$ cat src/rtl/mem_lsu.sv
// Load/store unit in front of a synchronous word RAM: byte/half/word accesses,
// sub-word stores via read-modify-write, alignment errors answered without RAM access.
module mem_lsu #(
  parameter int ADDR_W = 6
) (
  input  logic              clk,
  input  logic              rst_n,
  input  logic              req_valid,
  output logic              req_ready,
  input  logic              req_we,
  input  logic [1:0]        req_size,
  input  logic              req_signed,
  input  logic [ADDR_W+1:0] req_addr,
  input  logic [31:0]       req_wdata,
  output logic              rsp_valid,
  output logic [31:0]       rsp_rdata,
  output logic              rsp_err,
  output logic              Mem_Read,
  output logic              Mem_Write,
  output logic [ADDR_W-1:0] Mem_Addr,
  output logic [31:0]       M_W_Data,
  input  logic [31:0]       M_R_Data,
  output logic [2:0]        dbg_state
);

  // Handshake: a request is accepted on a rising edge where req_valid && req_ready;
  // req_ready is high only in IDLE and rsp_valid is a one-cycle pulse with no backpressure.
  typedef enum logic [2:0] {
    S_IDLE    = 3'd0,
    S_READ    = 3'd1,
    S_CAPTURE = 3'd2,
    S_WRITE   = 3'd3,
    S_RESP    = 3'd4
  } state_t;

  state_t            state_q, state_d;
  logic              we_q, we_d;
  logic [1:0]        size_q, size_d;
  logic              signed_q, signed_d;
  logic [ADDR_W+1:0] addr_q, addr_d;
  logic [31:0]       wdata_q, wdata_d;
  logic [31:0]       rdata_q, rdata_d;
  logic              err_q, err_d;

  logic              req_bad;
  logic [7:0]        rd_byte;
  logic [15:0]       rd_half;
  logic [31:0]       load_ext;
  logic [31:0]       merged;

  assign req_bad = (req_size == 2'b11) ||
                   (req_size == 2'b01 && req_addr[0]) ||
                   (req_size == 2'b10 && req_addr[1:0] != 2'b00);

  // Lane selection and extension of the RAM word for loads.
  always_comb begin
    rd_byte  = 8'h00;
    rd_half  = addr_q[1] ? M_R_Data[31:16] : M_R_Data[15:0];
    load_ext = M_R_Data;
    case (addr_q[1:0])
      2'd0:    rd_byte = M_R_Data[7:0];
      2'd1:    rd_byte = M_R_Data[15:8];
      2'd2:    rd_byte = M_R_Data[23:16];
      default: rd_byte = M_R_Data[31:24];
    endcase
    case (size_q)
      2'b00:   load_ext = {{24{signed_q & rd_byte[7]}}, rd_byte};
      2'b01:   load_ext = {{16{signed_q & rd_half[15]}}, rd_half};
      default: load_ext = M_R_Data;
    endcase
  end

  // Sub-word store merge: only the addressed lane of the old word is replaced.
  always_comb begin
    merged = M_R_Data;
    case (size_q)
      2'b00: begin
        case (addr_q[1:0])
          2'd0:    merged[7:0]   = wdata_q[7:0];
          2'd1:    merged[15:8]  = wdata_q[7:0];
          2'd2:    merged[23:16] = wdata_q[7:0];
          default: merged[31:24] = wdata_q[7:0];
        endcase
      end
      2'b01: begin
        if (addr_q[1]) merged[31:16] = wdata_q[15:0];
        else           merged[15:0]  = wdata_q[15:0];
      end
      default: merged = wdata_q;
    endcase
  end

  always_comb begin
    state_d  = state_q;
    we_d     = we_q;
    size_d   = size_q;
    signed_d = signed_q;
    addr_d   = addr_q;
    wdata_d  = wdata_q;
    rdata_d  = rdata_q;
    err_d    = err_q;
    case (state_q)
      S_IDLE: begin
        if (req_valid) begin
          we_d     = req_we;
          size_d   = req_size;
          signed_d = req_signed;
          addr_d   = req_addr;
          wdata_d  = req_wdata;
          rdata_d  = 32'h0;
          err_d    = 1'b0;
          if (req_bad) begin
            err_d   = 1'b1;
            state_d = S_RESP;
          end else if (req_we && req_size == 2'b10) begin
            state_d = S_WRITE;
          end else begin
            state_d = S_READ;
          end
        end
      end
      S_READ: state_d = S_CAPTURE;
      S_CAPTURE: begin
        if (we_q) begin
          wdata_d = merged;
          state_d = S_WRITE;
        end else begin
          rdata_d = load_ext;
          state_d = S_RESP;
        end
      end
      S_WRITE: state_d = S_RESP;
      S_RESP:  state_d = S_IDLE;
      default: state_d = S_IDLE;
    endcase
  end

  always_ff @(posedge clk or negedge rst_n) begin
    if (!rst_n) begin
      state_q  <= S_IDLE;
      we_q     <= 1'b0;
      size_q   <= 2'b00;
      signed_q <= 1'b0;
      addr_q   <= '0;
      wdata_q  <= 32'h0;
      rdata_q  <= 32'h0;
      err_q    <= 1'b0;
    end else begin
      state_q  <= state_d;
      we_q     <= we_d;
      size_q   <= size_d;
      signed_q <= signed_d;
      addr_q   <= addr_d;
      wdata_q  <= wdata_d;
      rdata_q  <= rdata_d;
      err_q    <= err_d;
    end
  end

  // All RAM-side outputs decode from registered state only.
  assign req_ready = (state_q == S_IDLE);
  assign rsp_valid = (state_q == S_RESP);
  assign rsp_rdata = rsp_valid ? rdata_q : 32'h0;
  assign rsp_err   = rsp_valid & err_q;
  assign Mem_Read  = (state_q == S_READ);
  assign Mem_Write = (state_q == S_WRITE);
  assign Mem_Addr  = (Mem_Read || Mem_Write) ? addr_q[ADDR_W+1:2] : '0;
  assign M_W_Data  = Mem_Write ? wdata_q : 32'h0;
  assign dbg_state = state_q;

endmodule

$ cat config.mk
export PLATFORM = ihp-sg13g2
export DESIGN_NAME = mem_lsu
export DESIGN_NICKNAME = d
export VERILOG_FILES = /design/src/rtl/mem_lsu.sv
export SDC_FILE = /design/constraint.sdc
export NUM_CORES = 1
export LEC_CHECK = 0
export ABC_AREA = 1
export BUFFER_PORTS_ARGS = -buffer_cell sg13g2_buf_4
export CORE_MARGIN = 17
export CORE_UTILIZATION = 49
export CTS_BUF_LIST = sg13g2_buf_8
export DETAILED_ROUTE_END_ITERATION = 7
export GPL_TIMING_DRIVEN = 0
export PLACE_DENSITY = 0.75
export SLEW_MARGIN = 10
export SYNTH_ARGS = -nofsm -noshare
export SYNTH_HDL_FRONTEND = slang
export SYNTH_SLANG_ARGS = --single-unit
$ cat constraint.sdc
create_clock -name clk -period 1.3 [get_ports clk]
set_clock_uncertainty 0.2 [all_clocks]
set_input_delay 0.13 -clock clk [delete_from_list [all_inputs] [get_ports clk]]
set_output_delay 0.13 -clock clk [all_outputs]
set_load 0.005 [all_outputs]
==> results.py, run 1 <==
metrics = {
    "status": {
        "run_status": "finished with violations",
        "violations": "fanout limit, setup timing",
    },
    "die": {
        "num_tap_cells": 0,
        "coreArea_um2": 17150,
        "floorplan.io_pins": 157,
        "die_area_um2": 28180,
        "rows": 34,
        "floorplan.initialDensity": 0.5120,
        "die_y_um": 167.9,
        "dieWidth_um": 167.9,
    },
    "synth": {
        "seq_area_frac_synth": 0.4464,
        "post_synth_instance_area_um2": 8780,
        "yosys_register_bits": 80,
        "post_synth_num_cell_types": 23,
        "post_synth_inst_count": 653,
        "synth_warn": 1,
        "post_synth.cell_area_avg_um2": 13.45,
        "synth.net_count": 732,
    },
    "drt": {
        "total_via_count_in_the_routed_design": 7410,
        "first_pass_iters": 5,
        "drtIter0Drc": 940,
        "drc_viols": 0,
        "drt-metal2-wl_um": 18200,
        "drt_wl_total_um": 41390,
        "wl_metal4_um": 7144,
        "remaining_antenna_violation_count": 0,
        "via_per_inst": 7.166,
        "wl_metal3_um": 15540,
        "wire_per_inst_um": 40.03,
    },
    "timing": {
        "grt_setup_unrepaired": "yes",
        "finalHoldViolations": 0,
        "setup_ws_ns": -0.2410,
        "final-max-slew-violation-count": 0,
        "max_freq_mhz": 648.9,
        "number_of_max_fanout_violations_in_the_final_report": 1,
        "setup_viol": 142,
        "fin_hold_ws_ns": 0.04535,
        "worst_tran_pin_value_ns": 0.2889,
        "fin_crit_sh": 1.185,
        "final_period_minus_worst_setup_slack_ns": 1.541,
        "timing.max_slew.rel_slack": 0.8848,
    },
    "worst_setup_path": {
        "cp_data_arrival_time_ns": 1.44,
        "criticalPathCategory": "flop to flop",
        "cp_common_cell": "sg13g2_buf_8",
        "cp.required_ns": 1.20,
        "critPathSlowestCell": "sg13g2_dfrbpq_2",
        "crit_path_max_incr_delay_ns": 0.20,
        "setup.worst_path.end_class": "flop",
        "worstPathCellList": "inv_2, nand3_1, buf_4, buf_8, nor2_2, nor2_2, buf_8, buf_8, buf_16, a21oi_2, a21oi_1",
        "critical_path.startpoint_type": "flop",
        "worstPathMaxFanout": 8,
    },
    "layout": {
        "antennaDiodeCount": 0,
        "stdcell_area_um2": 16370,
        "ratio_of_cells_with_drive_above_1_in_the_final_layout": 0.4952,
        "layout.nets": 1115,
        "area_growth_syn_to_layout_pct": 86.46,
        "final_cell_count_no_fill": 1034,
    },
    "worst_hold_path": {
        "min_path_type": "input pin to flop",
    },
    "place": {
        "gp_congestion": 0.5491,
        "placed_cells": 856,
        "dp_hpwl_um": 20030,
        "cell_area_placed_um2": 11390,
        "numPortBuffers": 156,
    },
    "clocking": {
        "cts.path.max_buffers": 2,
        "cts_tree": "done",
        "worst_skew_pair_latency_ns": 0.23,
        "clkSinkCount": 80,
        "cts-buffers-inserted": 17,
        "cts-root-buf": "sg13g2_buf_8",
        "clock_transition_at_path_regs_ns": 0.03,
        "htree_levels": 4,
    },
    "power_and_ir_drop": {
        "p_leak_uw": 0.3133,
        "ir_drop_uv": 24740,
        "power.density_cell_area_nw_per_um2": 1063,
        "power_consumption_uw": 17410,
    },
    "global_route": {
        "grt_pass1_wl_um": 45700,
        "grt_max_degree": 17,
        "grt_antenna_before_repair": 0,
        "via_count_of_the_first_global_routing_pass": 6159,
        "grt_use_total": 0.1444,
        "grt_overflow": 0,
    },
    "flow_run": {
        "maxCapViolCount": 0,
    },
}
-- state kept, by name (all words and copies together), names as in the netlist --
signal / count
we_q: 1
err_q: 1
size_q: 2
addr_q: 8
dbg_state: 3
signed_q: 1
rdata_q: 32
wdata_q: 32
-- through the flow --
step,setup slack (ns),TNS [ns],utilization
global route,-0.3208,-29.27,0.9546
finish,-0.2410,-19.48,0.9546
floorplan,0.05112,0,-
detailed placement,-0.4741,-30.73,0.6639
CTS,-0.1152,-5.783,0.8536
global placement,-0.2097,-11.15,0.6440
-- cells in the final DEF (no fill, tap or decap), types with 10 or more instances in the layout --
cell type / netlist / routed
sg13g2_a21oi_1: 105 / 46
sg13g2_a21oi_2: 1 / 60
sg13g2_a22oi_1: 26 / 26
sg13g2_buf_1: 17 / 73
sg13g2_buf_16: 0 / 26
sg13g2_buf_2: 12 / 20
sg13g2_buf_4: 3 / 148
sg13g2_buf_8: 5 / 82
sg13g2_dfrbpq_1: 80 / 76
sg13g2_dlygate4sd3_1: 0 / 69
sg13g2_inv_1: 53 / 42
sg13g2_nand2_1: 128 / 74
sg13g2_nand2_2: 10 / 64
sg13g2_nand3_1: 10 / 10
sg13g2_nor2_1: 66 / 34
sg13g2_nor2_2: 9 / 41
sg13g2_nor2b_2: 1 / 52
sg13g2_o21ai_1: 45 / 45
-- final cells by class --
type	count	area, um^2
timing repair buffer	368	5913
multi-input combinational	479	4961
sequential	80	3926
buffer	33	785.6
fill	248	778.4
clock buffer	17	401.0
inverter	57	384.7
-- final timing paths --
check                        startpoint           to  slack (ns)  cells after the start
setup / recovery           dbg_state[2]  rdata_q[26]       -0.24                     11
hold / removal             M_R_Data[13]  rdata_q[13]        0.05                      5
min in group asynchronous         rst_n    addr_q[0]        0.40                      3
hold reg to reg              rdata_q[6]   rdata_q[6]        0.10                      2
max in group asynchronous         rst_n   rdata_q[2]        0.02                      5
setup reg to reg           dbg_state[2]  rdata_q[26]       -0.24                     11
-- cells in the mapped netlist --
master	instances	share of area
sg13g2_inv_2	2	0.0017
sg13g2_inv_1	53	0.033
sg13g2_a21oi_2	1	0.0017
sg13g2_buf_8	5	0.013
sg13g2_inv_4	2	0.0025
sg13g2_nand2_1	128	0.11
sg13g2_mux2_1	6	0.012
sg13g2_dfrbpq_1	80	0.45
sg13g2_nor2_1	66	0.055
sg13g2_o21ai_1	45	0.047
sg13g2_buf_1	17	0.014
sg13g2_nand3_1	10	0.010
sg13g2_nor2b_2	1	0.0014
sg13g2_nor3_1	4	0.0041
sg13g2_nor2b_1	58	0.060
sg13g2_a22oi_1	26	0.032
sg13g2_buf_2	12	0.012
sg13g2_a21oi_1	105	0.11
sg13g2_buf_4	3	0.0050
sg13g2_nand3b_1	1	0.0014
sg13g2_nand2_2	10	0.012
sg13g2_nand2b_1	9	0.0093
sg13g2_nor2_2	9	0.011
-- critical path, delay by kind of cell, from the launching register on --
kind / cells / cell delay (ns)
buffers and inverters: 6 / 0.52
and+or+nand+nor: 3 / 0.30
DFF: 1 / 0.20
AOI/OAI and AO/OA: 2 / 0.19
-- kinds of logic after synthesis --
kind of cell	after synthesis	synth area share
flops	80	0.4464
mux	6	0.01240
buf+inv	94	0.08184
simple gates	296	0.2705
compound gates	177	0.1888
-- power by group --
group	total, uW	internal [uW]	switching, uW
Combinational	10100	5260	4810
Sequential	5640	5000	640
Clock	1700	953	746
-- layer usage --
metal   vias to the layer above  track usage  share of wire
Metal5                        -     0.001625          0.012
Metal4                       72     0.007732           0.17
Metal3                      934       0.2110           0.38
Metal2                     3441       0.3781           0.44
Metal1                     2963            -              -
-- what timing repair did --
action,in CTS,in global routing
hold endpoints to repair,65,0
endpoints found under the setup margin,136,148
setup buffers,71,47
hold buffers,69,0
pin swaps,61,43
gates resized for setup,231,224
Power figures use the tool's default switching activity.
==> run 2: changes to the inputs <==
--- a/config.mk
+++ b/config.mk
@@ -8,11 +8,11 @@
 export ABC_AREA = 1
 export BUFFER_PORTS_ARGS = -buffer_cell sg13g2_buf_4
 export CORE_MARGIN = 17
-export CORE_UTILIZATION = 49
+export CORE_UTILIZATION = 59
 export CTS_BUF_LIST = sg13g2_buf_8
 export DETAILED_ROUTE_END_ITERATION = 7
 export GPL_TIMING_DRIVEN = 0
-export PLACE_DENSITY = 0.75
+export PLACE_DENSITY = 0.86
 export SLEW_MARGIN = 10
 export SYNTH_ARGS = -nofsm -noshare
 export SYNTH_HDL_FRONTEND = slang
==> constraint.sdc (replaced) <==
create_clock -name clk -period 2 [get_ports clk]
set_clock_uncertainty 0.2 [all_clocks]
set_input_delay 0.2 -clock clk [delete_from_list [all_inputs] [get_ports clk]]
set_output_delay 0.2 -clock clk [all_outputs]
set_load 0.005 [all_outputs]
==> run 2 against run 1 <==
Cell area fell by 25%. The flow finishes with violations (fanout limit). Power fell by 55%. Highest routed layer unchanged. Critical path type is now flop to output port. Die area fell by 14%. Count of clock-buffer cells in the layout did not move.
==> results.py, run 2 (synthesis gave the netlist of run 1 again) <==
metrics = {
    "timing": {
        "setup_viol": 0,
        "final-max-slew-violation-count": 0,
        "setup_ws_ns": 0.1366,
        "timing.max_slew.rel_slack": 0.8624,
        "final_period_minus_worst_setup_slack_ns": 1.863,
        "number_of_max_fanout_violations_in_the_final_report": 1,
        "fin_crit_sh": 0.9317,
        "grt_setup_unrepaired": "no",
        "max_freq_mhz": 536.6,
        "finalHoldViolations": 0,
        "worst_tran_pin_value_ns": 0.3450,
        "setup_total_negative_slack_ns": 0,
    },
    "drt": {
        "first_pass_iters": 5,
        "drtIter0Drc": 508,
        "wire_per_inst_um": 29.00,
        "drc_viols": 0,
        "total_via_count_in_the_routed_design": 5570,
        "remaining_antenna_violation_count": 0,
        "drt_wl_total_um": 26190,
        "via_per_inst": 6.168,
    },
    "power_and_ir_drop": {
        "p_leak_uw": 0.2433,
        "power.density_cell_area_nw_per_um2": 642.4,
        "ir_drop_uv": 14770,
        "power_consumption_uw": 7884,
    },
    "clocking": {
        "clock_transition_at_path_regs_ns": 0.03,
        "cts_setup_buffers": 0,
        "cts_tree": "done",
        "cts-buffers-inserted": 17,
        "clkSinkCount": 80,
        "htree_levels": 4,
        "worst_skew_pair_latency_ns": 0.23,
        "cts-root-buf": "sg13g2_buf_8",
        "cts.path.max_buffers": 2,
    },
    "global_route": {
        "globalRoutemetal3Util": 0.2301,
        "metal2_track_demand_over_resource": 0.3564,
        "grt_use_total": 0.1464,
        "grt_pass1_wl_um": 39510,
        "grt_use_metal4": 0.01443,
        "grt_antenna_before_repair": 0,
        "grt_overflow": 0,
        "grt_max_degree": 17,
        "global_route.peak_usage_layer": "Metal2",
        "via_count_of_the_first_global_routing_pass": 5544,
    },
    "worst_setup_path": {
        "worstPathMaxFanout": 8,
        "worst-r2r-cell-count": 11,
        "criticalPathCategory": "flop to output port",
        "critPathSlowestCell": "sg13g2_dfrbpq_1",
        "cp_data_arrival_time_ns": 1.46,
        "critical_path.startpoint_type": "flop",
        "path_delay_family": "buffers and inverters",
        "path_depth": 9,
        "crit_path_max_incr_delay_ns": 0.22,
        "startpoint_of_the_lowest_slack_register_to_register_path": "addr_q[1]",
        "critical_path.startpoint": "dbg_state[0]",
        "timing.critical_path.buf_inv": 6,
        "cp.required_ns": 1.60,
        "worstPathCellList": "inv_1, nor2_1, inv_1, nor2_2, inv_2, buf_1, buf_1, nor2b_1, buf_4",
        "setup.worst_path.end_class": "output port",
    },
    "worst_hold_path": {
        "min_path_type": "input pin to flop",
        "min_delay_src": "M_R_Data[27]",
        "worstHoldPathCells": 3,
    },
    "layout": {
        "layout.cells.most_common_list": "sg13g2_buf_4 (159), sg13g2_nand2_1 (128), sg13g2_a21oi_1 (105)",
        "layout_commonest_cell": "sg13g2_buf_4",
        "antennaDiodeCount": 0,
        "area_growth_syn_to_layout_pct": 39.78,
        "ratio_of_cells_with_drive_above_1_in_the_final_layout": 0.2436,
        "layout.nets": 984,
        "biggestRegsByFlops": "rdata_q: 32 flops, wdata_q: 32 flops, addr_q: 8 flops",
        "finalCoreUtilization": 0.8624,
        "stdcell_area_um2": 12270,
    },
    "place": {
        "cell_area_placed_um2": 11390,
        "placement.setup.worst_slack_ns": 0.2106,
        "gp_congestion": 0.5478,
        "numPortBuffers": 156,
        "dp_hpwl_um": 20110,
    },
    "die": {
        "floorplan.initialDensity": 0.6170,
        "rows": 31,
        "floorplan.io_pins": 157,
        "num_tap_cells": 0,
        "die_y_um": 156.0,
        "coreArea_um2": 14230,
        "dieWidth_um": 156.0,
        "die_area_um2": 24330,
    },
    "status": {
        "violations": "fanout limit",
        "run_status": "finished with violations",
    },
    "flow_run": {
        "maxCapViolCount": 0,
    },
}
==> run 2: cell count changes in the layout (fill, tap and decap cells not counted), moves of 26 or more <==
cell,previous run,this run
sg13g2_nor2_1,34,65
sg13g2_nand2_1,74,128
sg13g2_nor2b_2,52,1
sg13g2_dlygate4sd3_1,69,29
sg13g2_a21oi_1,46,105
sg13g2_buf_8,82,22
sg13g2_a21oi_2,60,1
sg13g2_buf_16,26,0
sg13g2_nand2_2,64,10
sg13g2_nor2b_1,7,58
sg13g2_nor2_2,41,10
==> run 2: per-stage QoR <==
stage          hold slack [ns]  cells
3_3_place_gp           0.07770    809
3_5_place_dp           0.08140    857
6_report               0.01745    903
5_1_grt              0.0003400    903
2_1_floorplan          0.06576    653
4_1_cts              0.0001365    902
==> run 2: path summary, 6_finish.rpt <==
kind | end | slack [ns]
worst min register to register | wdata_q[4] | 0.09
worst max-delay path | M_W_Data[22] | 0.14
worst min-delay path | rdata_q[27] | 0.02
min in group asynchronous | wdata_q[19] | 0.11
worst max register to register | wdata_q[0] | 0.17
max in group asynchronous | wdata_q[0] | 0.74
==> run 2: area by class of cell <==
type | count | area (um^2)
Multi-Input combinational cell | 479 | 4146
Clock buffer | 17 | 401.0
Fill cell | 489 | 1958
Timing Repair Buffer | 233 | 3086
Buffer | 37 | 393.7
Inverter | 57 | 326.6
Sequential cell | 80 | 3919
==> run 2: per-layer routing <==
| layer | vias to the layer above | wire [um] |
|---|---|---|
| Metal2 | 2565 | 12710 |
| Metal3 | 302 | 11530 |
| Metal1 | 2686 | - |
| Metal5 | - | 108 |
| Metal4 | 17 | 1847 |
==> run 2: power by group <==
group	internal (uW)	switching, uW	total, uW
combinational	1420	1880	3310
clock	618	425	1040
sequential	3240	295	3540
==> run 2: worst reg2reg max path: cells and delay by family (launching register included) <==
kind                   cells  stage delay, ns
AOI/OAI and AO/OA          1            0.14
buffers and inverters      5            0.67
DFF                        1            0.19
and+or+nand+nor            5            0.50
==> run 2: timing repair <==
action | in CTS | in global routing
endpoints found under the hold margin | 29 | 1
hold buffers | 28 | 1
resized for setup | 0 | 2
endpoints found under the setup margin | 0 | 24
